<file path="src/rtl/outbox_pkg.sv">
// Shared constants for the CPU mailbox blocks (outbox and inbox side).
package outbox_pkg;

    localparam int WIDTH_DEFAULT = 8;
    localparam int DEPTH_DEFAULT = 16;

    // Width of a word counter that can hold the value 'depth' itself.
    function automatic int count_width(input int depth);
        return $clog2(depth) + 1;
    endfunction

endpackage

</file>
<file path="src/rtl/outbox_fifo_ram.sv">
// Storage array for the outbox: DEPTH-1 entries, synchronous write, asynchronous read.
module fifo_ram
    import outbox_pkg::*;
#(
    parameter int WIDTH = WIDTH_DEFAULT,
    parameter int DEPTH = DEPTH_DEFAULT,
    parameter int AW    = $clog2(DEPTH)
) (
    input  logic             clk,
    input  logic             we,
    input  logic [AW-1:0]    waddr,
    input  logic [WIDTH-1:0] wdata,
    input  logic [AW-1:0]    raddr,
    output logic [WIDTH-1:0] rdata
);

    // One slot fewer than DEPTH: the registered output stage holds the last word.
    logic [WIDTH-1:0] mem_q [0:DEPTH-2];

    always_ff @(posedge clk) begin
        if (we) begin
            mem_q[waddr] <= wdata;
        end
    end

    assign rdata = mem_q[raddr];

endmodule

</file>
<file path="src/rtl/outbox.sv">
// CPU-to-reader outbox FIFO: circular buffer plus one registered output stage.
//
// Handshake: oValid/oData are a valid/ready source. A word transfers on a rising
// edge where oValid=1 and iReady=1; while oValid=1 and iReady=0, oData and oValid
// hold. The CPU side pushes iR on wO=1 when oFull=0; a push while full is dropped
// and latches oOverflow.
module outbox
    import outbox_pkg::*;
#(
    parameter int WIDTH = WIDTH_DEFAULT,
    parameter int DEPTH = DEPTH_DEFAULT
) (
    input  logic                     clk,
    input  logic                     rst,
    input  logic [WIDTH-1:0]         iR,
    input  logic                     wO,
    output logic                     oFull,
    output logic                     oEmpty,
    output logic [$clog2(DEPTH):0]   oCount,
    output logic [WIDTH-1:0]         oData,
    output logic                     oValid,
    input  logic                     iReady,
    output logic                     oOverflow
);

    localparam int AW = $clog2(DEPTH);
    localparam int CW = count_width(DEPTH);

    logic [AW-1:0]    wr_ptr_q, wr_ptr_d;
    logic [AW-1:0]    rd_ptr_q, rd_ptr_d;
    logic [CW-1:0]    count_q, count_d;
    logic [WIDTH-1:0] data_q, data_d;
    logic             valid_q, valid_d;
    logic             overflow_q, overflow_d;

    logic             full;
    logic             push;
    logic             xfer;
    logic             mem_has_word;
    logic             load;
    logic [WIDTH-1:0] ram_rdata;

    function automatic logic [AW-1:0] next_ptr(input logic [AW-1:0] p);
        return (p == AW'(DEPTH - 2)) ? '0 : p + 1'b1;
    endfunction

    assign full         = (count_q == CW'(DEPTH));
    assign push         = wO && !full;
    assign xfer         = valid_q && iReady;
    // Words in the array = total count minus the one sitting in the output stage.
    assign mem_has_word = (count_q != CW'(valid_q));
    // Output stage only refills from the array, so a fresh push costs one extra edge.
    assign load         = mem_has_word && (!valid_q || xfer);

    always_comb begin
        wr_ptr_d   = wr_ptr_q;
        rd_ptr_d   = rd_ptr_q;
        data_d     = data_q;
        valid_d    = valid_q;
        overflow_d = overflow_q;
        count_d    = count_q + CW'(push) - CW'(xfer);

        if (push) begin
            wr_ptr_d = next_ptr(wr_ptr_q);
        end
        if (load) begin
            rd_ptr_d = next_ptr(rd_ptr_q);
            data_d   = ram_rdata;
            valid_d  = 1'b1;
        end else if (xfer) begin
            valid_d = 1'b0;
        end
        if (wO && full) begin
            overflow_d = 1'b1;
        end
    end

    always_ff @(posedge clk) begin
        if (rst) begin
            wr_ptr_q   <= '0;
            rd_ptr_q   <= '0;
            count_q    <= '0;
            data_q     <= '0;
            valid_q    <= 1'b0;
            overflow_q <= 1'b0;
        end else begin
            wr_ptr_q   <= wr_ptr_d;
            rd_ptr_q   <= rd_ptr_d;
            count_q    <= count_d;
            data_q     <= data_d;
            valid_q    <= valid_d;
            overflow_q <= overflow_d;
        end
    end

    fifo_ram #(
        .WIDTH (WIDTH),
        .DEPTH (DEPTH),
        .AW    (AW)
    ) u_ram (
        .clk   (clk),
        .we    (push),
        .waddr (wr_ptr_q),
        .wdata (iR),
        .raddr (rd_ptr_q),
        .rdata (ram_rdata)
    );

    assign oFull     = full;
    assign oEmpty    = (count_q == '0);
    assign oCount    = count_q;
    assign oData     = data_q;
    assign oValid    = valid_q;
    assign oOverflow = overflow_q;

endmodule

</file>
<file path="config.mk">
export PLATFORM = ihp-sg13g2
export DESIGN_NAME = outbox
export DESIGN_NICKNAME = d
export VERILOG_FILES = /design/src/rtl/outbox_pkg.sv /design/src/rtl/outbox_fifo_ram.sv /design/src/rtl/outbox.sv
export SDC_FILE = /design/constraint.sdc
export NUM_CORES = 1
export LEC_CHECK = 0
export BUFFER_PORTS_ARGS = -buffer_cell sg13g2_buf_4
export CAP_MARGIN = 20
export CORE_MARGIN = 20
export CORE_UTILIZATION = 50
export DETAILED_ROUTE_END_ITERATION = 16
export PLACE_DENSITY = 0.7
export SLEW_MARGIN = 20
export SYNTH_ARGS = -nofsm -noshare
export SYNTH_HDL_FRONTEND = slang
export SYNTH_SLANG_ARGS = --single-unit
</file>
<file path="constraint.sdc">
create_clock -name clk -period 2.2 [get_ports clk]
set_clock_uncertainty 0.1 [all_clocks]
set_input_delay 0 -clock clk [delete_from_list [all_inputs] [get_ports clk]]
set_output_delay 0 -clock clk [all_outputs]
set_load 0.05 [all_outputs]
</file>
==> flow_metrics.env, run 1 <==
export IMPL_reg2regPathDepth=5
export IMPL_irDropWorstVdd_v=0.0106
export IMPL_synthesis_area_um2=12900
export IMPL_cp_max_fo=8
export IMPL_grt_pass1_wl_um=33500
export IMPL_cp_common_cell="nor4_2"
export IMPL_whs_path_depth=3
export IMPL_fin_util_pct=62.3
export IMPL_portBuffers=28
export IMPL_hpwl_um=15600
export IMPL_holdPathEnd="rd_ptr_q[1]"
export IMPL_rrSetupSlack_ns=0.67
export IMPL_reg2reg_to="u_ram.mem_q[5][6]"
export IMPL_coreArea_um2=24800
export IMPL_max_slew_worst_pin_slew_ns=0.590
export IMPL_drtPass1Iterations=4
export IMPL_post_place_cells=683
export IMPL_synth_cell_types=36
export IMPL_wl_metal3_um=9110
export IMPL_path_buf_inv=0
export IMPL_cts_buffers=49
export IMPL_layout_min_cycle_time_ns=1.53
export IMPL_slowest_delay_ns=0.43
export IMPL_power_density_nw_per_um2=554
export IMPL_drv_cap=0
export IMPL_grt_pass1_vias=4725
export IMPL_synth_compound_area_share_pct=4.17
export IMPL_clock_root_buffer="buf_8"
export IMPL_drv_fanout=1
export IMPL_fp_dieW_um=201
export IMPL_crit_chain="nor4_2 > and2_1 > nor4_2 > nand2_1 > mux2_1"
export IMPL_clock_sinks=143
export IMPL_globalRouteOverflowTotal=0
export IMPL_p_leak_nw=702
export IMPL_clk_path_buf_depth=3
export IMPL_place_area_um2=13700
export IMPL_vias_per_cell=5.91
export IMPL_wl_metal2_um=12300
export IMPL_die_area_um2=40400
export IMPL_ys_flop_type="dfrbpq_1"
export IMPL_final_cells=758
export IMPL_critical_path_slowest_cell="nand2_1"
export IMPL_antenna_cells=0
export IMPL_worst_slew_margin_rel_pct=76.5
export IMPL_yosys_area_share_simple_pct=7.79
export IMPL_setup_viol=0
export IMPL_hold_path_class="input port to register"
export IMPL_synthXorXnorAreaFrac_pct=0.224
export IMPL_htree_num_levels=5
export IMPL_whs_ns=0.0757
export IMPL_grt_max_degree=17
export IMPL_synth_area_per_cell_um2=24.2
export IMPL_end_kind="register"
export IMPL_final_area_um2=15500
export IMPL_die_h_um=201
export IMPL_crit_family="simple AND/OR/NAND/NOR gates"
export IMPL_ctsResizeCount=0
export IMPL_antenna_found_initial=0
export IMPL_routedWlPerCell_um=28.7
export IMPL_tapCellCount=0
export IMPL_crit_required_ns=2.35
export IMPL_rsz0062_at_grt="no"
export IMPL_place_congestion=0.464
export IMPL_synth_warnings=1
export IMPL_clk_latency_ns=0.37
export IMPL_grt_use_total_pct=7.42
export IMPL_area_delta_synth_final_pct=19.5
export IMPL_fillCellCount=1170
export IMPL_start_kind="register"
export IMPL_status="finished, violations left"
export IMPL_drc=0
export IMPL_clk_pin_slew_ns=0.03
export IMPL_drive_above_1_share_pct=11.9
export IMPL_start_util_pct=52.1
export IMPL_synthMuxAreaShare_pct=26.0
export IMPL_crit_arrival_ns=1.67
export IMPL_path_class="register to register"
export IMPL_io_pins=29
export IMPL_r2r_start="oCount[2]"
export IMPL_synthCells=535
export IMPL_antenna_left=0
export IMPL_cts_tree="built"
export IMPL_hp_start="rst"
export IMPL_synth_comb_area_leader="multiplexers"
export IMPL_slew_viol_final=0
export IMPL_fin_tns_setup_ns=0
export IMPL_finalHoldViolCount=0
export IMPL_violations="fanout limit"
export IMPL_fmax_mhz=655
export IMPL_nets=757
export IMPL_initialDrtViolationCount=151
export IMPL_drt_wl_total_um=21800
export IMPL_synth_seq_cells=143
export IMPL_num_rows=41
export IMPL_yosysSeqAreaShare_pct=54.1
export IMPL_vias=4480
export IMPL_wl_metal4_um=366
export IMPL_post_route_period_util_pct=69.4
-- worst register-to-register path, stage by stage, from the launching register on --
cell	delay, ns
dfrbpq_1	0.25
nor4_2	0.08
and2_1	0.12
nor4_2	0.20
nand2_1	0.43
mux2_1	0.23
-- synth_stat cells, drive strengths merged (3+ instances only) --
library cell / number / share of area, %
a221oi: 9 / 1.0
nor4: 3 / 0.42
nand3: 12 / 0.84
o21ai: 19 / 1.3
and2: 7 / 0.52
nand2: 18 / 1.0
nand3b: 3 / 0.29
buf: 62 / 7.5
and3: 12 / 1.2
nand2b: 5 / 0.35
a22oi: 8 / 0.67
nor2: 14 / 0.81
mux2: 154 / 22
a21oi: 16 / 1.2
dfrbpq: 143 / 54
nor2b: 19 / 1.3
inv: 3 / 0.13
mux4: 15 / 4.4
-- cells in the final DEF (no fill, tap or decap), drive strengths merged --
cell type / instances
nor4: 3
a22oi: 8
tiehi: 143
nor2: 14
mux2: 154
nand4: 2
and4: 2
and2: 7
nand3: 12
or3: 2
o21ai: 19
mux4: 15
inv: 18
dlygate4sd3: 11
and3: 12
xnor2: 2
nand3b: 3
nor3: 1
or2: 1
dfrbpq: 143
a221oi: 9
or4: 2
nand2b: 5
nand2: 18
nor2b: 19
a21oi: 16
buf: 117
-- metrics by stage --
| step | setup WS (ns) | total power (W) |
|---|---|---|
| 2_1_floorplan | 0.712 | 0.00518 |
| 3_3_place_gp | 0.701 | 0.00545 |
| 3_5_place_dp | 0.676 | 0.00548 |
| 4_1_cts | 0.664 | 0.00862 |
| 5_1_grt | 0.537 | 0.00885 |
| 6_report | 0.673 | 0.00857 |
-- layout make-up --
type	instances	area, um2	area share [%]
flip-flops and latches	143	7010	45.3
multi-input cells	326	4940	32.0
clock buffers	49	1500	9.72
tie cells	143	1040	6.71
repair buffers	79	880	5.69
clock inverters	15	81.6	0.528
inverters	3	16.3	0.106
-- how the worst max path moves through the flow --
stage / start / slack [ns] / endpoint / cells past startpoint
2_1_floorplan: oCount[0] / 0.71 / u_ram.mem_q[4][0] / 8
6_report: oCount[2] / 0.67 / u_ram.mem_q[5][6] / 5
3_3_place_gp: oCount[0] / 0.70 / u_ram.mem_q[5][7] / 5
3_5_place_dp: oCount[2] / 0.68 / u_ram.mem_q[5][6] / 5
4_1_cts: oCount[2] / 0.66 / u_ram.mem_q[5][6] / 5
5_1_grt: oCount[2] / 0.54 / u_ram.mem_q[5][4] / 5
-- timing repair --
| action | 4_1_cts | 5_1_grt |
|---|---|---|
| setup buffers | 0 | 0 |
| hold endpoints to repair | 124 | 0 |
| endpoints found under the setup margin | 0 | 0 |
| hold buffers | 11 | 0 |
-- per-layer routing --
layer   global-route usage, %  part of all wire (%)  up-vias
Metal5                      0                     0        -
Metal4                      0                   1.7        0
Metal3                   11.0                    42       69
Metal2                   19.6                    56     2075
Metal1                      -                     -     2336
-- cell families (layout without fill, tap and decap cells) --
family / count (synthesis) / after routing
AO/OA/AOI/OAI: 52 / 52
XOR/XNOR: 2 / 2
buffers and inverters: 65 / 146
flip-flops: 143 / 143
multiplexers: 169 / 169
other: 1 / 143
AND/OR/NAND/NOR: 103 / 103
-- sequential cells by signal, indices dropped and copies added, names as in the netlist --
name and flops:
oCount 5, wr_ptr_q 4, oData 8, u_ram.mem_q 120
rd_ptr_q 4, oOverflow 1, oValid 1
-- report_power, final --
group	switching [W]	internal, W
Sequential	0.000153	0.00397
Clock	0.000937	0.00217
Combinational	0.000657	0.000686
(Power assumes the default switching activity.)
==> run 2, diff against run 1 <==
PLACE_DENSITY = 0.73   (was 0.7)
clock period = 1.39 ns   (was 2.2 ns; I/O delays follow)
==> flow_metrics.env, run 2 (synthesized netlist as in run 1, its figures left out) <==
export IMPL_status="finished, violations left"
export IMPL_violations="fanout limit"
export IMPL_layout_common_cells="mux2_1 (154), tiehi (143), dfrbpq_1 (137), buf_8 (41), buf_4 (34)"
export IMPL_drv_cap=0
export IMPL_die_h_um=201
export IMPL_portBuffers=28
export IMPL_crit_arrival_ns=1.46
export IMPL_largest_reg_flops=120
export IMPL_start_util_pct=52.1
export IMPL_grt_use_total_pct=7.26
export IMPL_cts_tree="built"
export IMPL_post_place_cells=698
export IMPL_vias=4557
export IMPL_end_kind="register"
export IMPL_grt_pass1_vias=4870
export IMPL_largest_register="u_ram.mem_q"
export IMPL_fillCellCount=1151
export IMPL_htree_num_levels=5
export IMPL_start_kind="register"
export IMPL_final_cells=773
export IMPL_antenna_cells=0
export IMPL_cp_max_fo=8
export IMPL_tapCellCount=0
export IMPL_clk_latency_ns=0.37
export IMPL_drv_fanout=1
export IMPL_io_pins=29
export IMPL_whs_path_depth=3
export IMPL_p_total_w=0.0137
export IMPL_layout_min_cycle_time_ns=1.32
export IMPL_crit_start="oCount[2]"
export IMPL_globalRouteOverflowTotal=0
export IMPL_clk_pin_slew_ns=0.02
export IMPL_r2r_start="oCount[2]"
export IMPL_power_density_nw_per_um2=869
export IMPL_whs_ns=0.0702
export IMPL_clk_path_buf_depth=3
export IMPL_crit_required_ns=1.53
export IMPL_holdPathEnd="wr_ptr_q[3]"
export IMPL_multi_input_area_um2=4950
export IMPL_max_slew_worst_pin_slew_ns=0.342
export IMPL_hpwl_um=15600
export IMPL_hold_path_class="input port to register"
export IMPL_final_area_um2=15800
export IMPL_rrSetupSlack_ns=0.07
export IMPL_preCtsSetupSlack_ns=0.0458
export IMPL_irDropWorstVdd_v=0.00907
export IMPL_rsz0062_at_grt="yes"
export IMPL_slew_viol_final=0
export IMPL_post_route_period_util_pct=94.8
export IMPL_hp_start="rst"
export IMPL_coreArea_um2=24800
export IMPL_die_area_um2=40400
export IMPL_antenna_found_initial=0
export IMPL_final_common_cell="mux2_1"
export IMPL_reg2regPathDepth=5
export IMPL_area_delta_synth_final_pct=22.0
export IMPL_worst_slew_margin_rel_pct=86.3
export IMPL_grt_max_degree=17
export IMPL_nets=772
export IMPL_setup_viol=0
export IMPL_initialDrtViolationCount=281
export IMPL_cts_buffers=49
export IMPL_num_rows=41
export IMPL_antenna_left=0
export IMPL_clock_root_buffer="buf_8"
export IMPL_routedWlPerCell_um=27.8
export IMPL_drc=0
export IMPL_p_leak_nw=693
export IMPL_drt_wl_total_um=21500
export IMPL_seqCellArea_um2=7020
export IMPL_fp_dieW_um=201
export IMPL_grt_pass1_wl_um=33600
export IMPL_vias_per_cell=5.90
export IMPL_place_congestion=0.466
export IMPL_fmax_mhz=759
export IMPL_place_area_um2=14000
export IMPL_drive_above_1_share_pct=15.8
export IMPL_drtPass1Iterations=4
export IMPL_clock_sinks=143
export IMPL_finalHoldViolCount=0
export IMPL_path_class="register to register"
export IMPL_reg2reg_to="u_ram.mem_q[13][4]"
export IMPL_worst_slack_ns=0.0725
==> run 2: how the worst max path moves through the flow <==
stage	to	slack (ns)	cells past startpoint
6_report	u_ram.mem_q[13][4]	0.07	5
5_1_grt	u_ram.mem_q[13][0]	-0.02	5
4_1_cts	rd_ptr_q[3]	0.03	7
3_5_place_dp	rd_ptr_q[3]	0.05	7
3_3_place_gp	oData[2]	0.07	6
2_1_floorplan	u_ram.mem_q[13][0]	0.004	8
==> run 2: area by class of cell <==
class,instances,share of cell area (%)
clock inverter,15,0.517
inverter,3,0.103
sequential,143,44.4
tie,143,6.57
multi-input combinational,326,31.4
timing repair buffer,94,7.48
clock buffer,49,9.53
==> run 2: per-layer routing <==
layer / vias to the layer above / wire [um] / GRT usage, %
Metal3: 64 / 9030 / 11.1
Metal4: 0 / 391 / 0.244
Metal1: 2360 / - / -
Metal5: - / 0 / 0
Metal2: 2133 / 12100 / 18.5
==> run 2: per-stage QoR <==
step | setup TNS, ns | util (%)
after floorplan | 0 | -
after global placement | 0 | 56.3
after detailed placement | 0 | 56.3
after CTS | 0 | 63.4
after global routing | -0.0785 | 63.5
final | 0 | 63.5
==> run 2: timing repair <==
action,CTS,global route
hold buffers,11,0
setup buffers,0,0
setup endpoints to repair,0,21
gates resized for setup,0,7
endpoints found under the hold margin,135,0
==> run 2: power by group <==
group / switching (W) / internal (W)
sequential: 0.000217 / 0.00629
clock: 0.00145 / 0.00344
combinational: 0.00113 / 0.00120
total: 0.00279 / 0.0109
==> run 2: critical path, stage by stage, from the launching register on <==
cell	delay, ns
dfrbpq_2	0.21
nor4_2	0.06
and2_1	0.10
nor4_2	0.16
nand2b_1	0.35
mux2_1	0.21
==> run 3, diff against run 2 <==
SYNTH_HIERARCHICAL = 1   (was not set)
==> flow_metrics.env, run 3 <==
export IMPL_final_cells=808
export IMPL_post_place_cells=726
export IMPL_coreArea_um2=25700
export IMPL_worst_slack_ns=0.0629
export IMPL_final_area_um2=16500
export IMPL_drtPass1Iterations=5
export IMPL_drt_wl_total_um=22200
export IMPL_worst_slew_margin_rel_pct=89.9
export IMPL_io_pins=29
export IMPL_crit_arrival_ns=1.47
export IMPL_place_area_um2=14700
export IMPL_initialDrtViolationCount=251
export IMPL_power_density_nw_per_um2=862
export IMPL_largest_register="u_ram/mem_q"
export IMPL_post_route_period_util_pct=95.5
export IMPL_critical_path_slowest_cell="dfrbpq_2"
export IMPL_drv_cap=0
export IMPL_path_class="register to register"
export IMPL_irDropWorstVdd_v=0.00707
export IMPL_finalHoldViolCount=0
export IMPL_cp_max_fo=8
export IMPL_vias=4738
export IMPL_synth_top_area_share_pct=53.3
export IMPL_grt_pass1_vias=5122
export IMPL_crit_required_ns=1.53
export IMPL_path_buf_inv=4
export IMPL_grt_max_degree=17
export IMPL_antenna_found_initial=0
export IMPL_synth_common_cells="mux2_1 (145), dfrbpq_1 (143), mux4_1 (25), nor2b_1 (25), buf_1 (21)"
export IMPL_portBuffers=28
export IMPL_crit_chain="nor4_2 > a21o_2 > inv_8 > nand3b_1 > buf_2 > buf_1 > nor2_2 > buf_8 > mux2_1"
export IMPL_synth_warnings=4
export IMPL_drive_above_1_share_pct=18.7
export IMPL_grt_use_total_pct=7.44
export IMPL_cts_tree="built"
export IMPL_fmax_mhz=754
export IMPL_synthMuxAreaShare_pct=28.3
export IMPL_synth_seq_cells=143
export IMPL_wl_metal2_um=11400
export IMPL_layout_common_cells="mux2_1 (145), tiehi (143), dfrbpq_1 (138), buf_8 (54), buf_1 (40)"
export IMPL_routedWlPerCell_um=27.5
export IMPL_layout_min_cycle_time_ns=1.33
export IMPL_clock_root_buffer="buf_8"
export IMPL_cts_buffers=49
export IMPL_clk_latency_ns=0.37
export IMPL_vias_per_cell=5.86
export IMPL_htree_num_levels=5
export IMPL_fillCellCount=1195
export IMPL_slew_viol_final=0
export IMPL_num_rows=42
export IMPL_status="finished, violations left"
export IMPL_nets=807
export IMPL_place_congestion=0.498
export IMPL_setup_viol=0
export IMPL_synth_area_per_cell_um2=24.4
export IMPL_clk_path_buf_depth=3
export IMPL_synthXorXnorAreaFrac_pct=0.221
export IMPL_grt_pass1_wl_um=35000
export IMPL_synth_comb_area_leader="multiplexers"
export IMPL_antenna_cells=0
export IMPL_final_common_cell="mux2_1"
export IMPL_max_slew_worst_pin_slew_ns=0.254
export IMPL_tapCellCount=0
export IMPL_synthesis_area_um2=13200
export IMPL_drc=0
export IMPL_end_kind="register"
export IMPL_die_h_um=202
export IMPL_hold_path_class="input port to register"
export IMPL_wl_metal3_um=10100
export IMPL_synthCells=539
export IMPL_synthTopCellsByArea="dfrbpq_1 (53%), mux2_1 (20%), mux4_1 (7.2%)"
export IMPL_rsz0062_at_grt="yes"
export IMPL_globalRouteOverflowTotal=0
export IMPL_yosysSeqAreaShare_pct=53.3
export IMPL_ys_flop_type="dfrbpq_1"
export IMPL_p_leak_nw=705
export IMPL_largest_reg_flops=120
export IMPL_violations="fanout limit"
export IMPL_antenna_left=0
export IMPL_wl_metal4_um=689
export IMPL_synth_cell_types=38
export IMPL_slowest_delay_ns=0.19
export IMPL_hpwl_um=16200
export IMPL_synth_compound_area_share_pct=2.90
export IMPL_start_util_pct=51.2
export IMPL_area_delta_synth_final_pct=25.5
export IMPL_seqCellArea_um2=7010
export IMPL_yosysTopAreaCell="dfrbpq_1"
export IMPL_yosysMostFrequentCell="mux2_1"
export IMPL_clock_sinks=143
export IMPL_die_area_um2=40900
export IMPL_clk_pin_slew_ns=0.03
export IMPL_drv_fanout=1
export IMPL_crit_family="buffers and inverters"
export IMPL_fp_dieW_um=202
export IMPL_start_kind="register"
export IMPL_multi_input_area_um2=5250
export IMPL_yosys_area_share_simple_pct=8.28
export IMPL_preCtsSetupSlack_ns=-0.0125
==> run 3: final timing paths <==
path / startpoint / to / slack [ns] / cells after the start
max: oCount[3] / u_ram/mem_q[5][4] / 0.06 / 9
min: rst / oValid / 0.07 / 3
max reg2reg: oCount[3] / u_ram/mem_q[5][4] / 0.06 / 9
min reg2reg: oOverflow / oOverflow / 0.19 / 2
==> run 3: report_power, final <==
group          internal, W  switching [W]  total, W
Sequential         0.00636       0.000233   0.00659
Clock              0.00344        0.00147   0.00491
Combinational      0.00151        0.00121   0.00272
==> run 3: tightest hold or removal path, stage by stage <==
cell and delay, ns:
dlygate4sd3_1 0.35, buf_4 0.11, a21oi_1 0.03
==> run 3: cell type report <==
cell class,count,area share [%]
Clock buffer,49,9.11
Clock inverter,15,0.495
Inverter,10,0.407
Multi-Input combinational cell,332,31.8
Sequential cell,143,42.5
Tie cell,143,6.29
Timing Repair Buffer,116,9.36
==> run 3: timing repair <==
action	CTS	global route
setup buffers	0	7
pin swaps	0	3
hold endpoints to repair	128	0
resized for setup	1	4
setup endpoints to repair	3	71
hold buffers	11	0
==> run 3: cells by family after synthesis <==
group                  count (synthesis)
multiplexers                         177
XOR/XNOR                               2
buffers and inverters                 62
other                                  2
AND/OR/NAND/NOR                      116
AO/OA/AOI/OAI                         37
flip-flops                           143
==> run 3: routing by layer <==
layer	vias to the layer above	part of all wire, %	GRT usage [%]
Metal1	2453	-	-
Metal2	2151	51	17.8
Metal3	130	45	12.4
Metal4	4	3.1	0.183
Metal5	-	0.036	0
==> run 3: through the flow <==
step	total power (W)	utilization (%)	TNS [ns]	hold slack, ns
detailed placement	0.00931	57.1	-0.0201	0.0671
global placement	0.00926	57.1	0	0.0630
CTS	0.0143	63.9	0	0.0494
global route	0.0147	64.3	-0.215	0.0605
finish	0.0142	64.3	0	0.0671
floorplan	0.00875	-	-11.02	0.0196
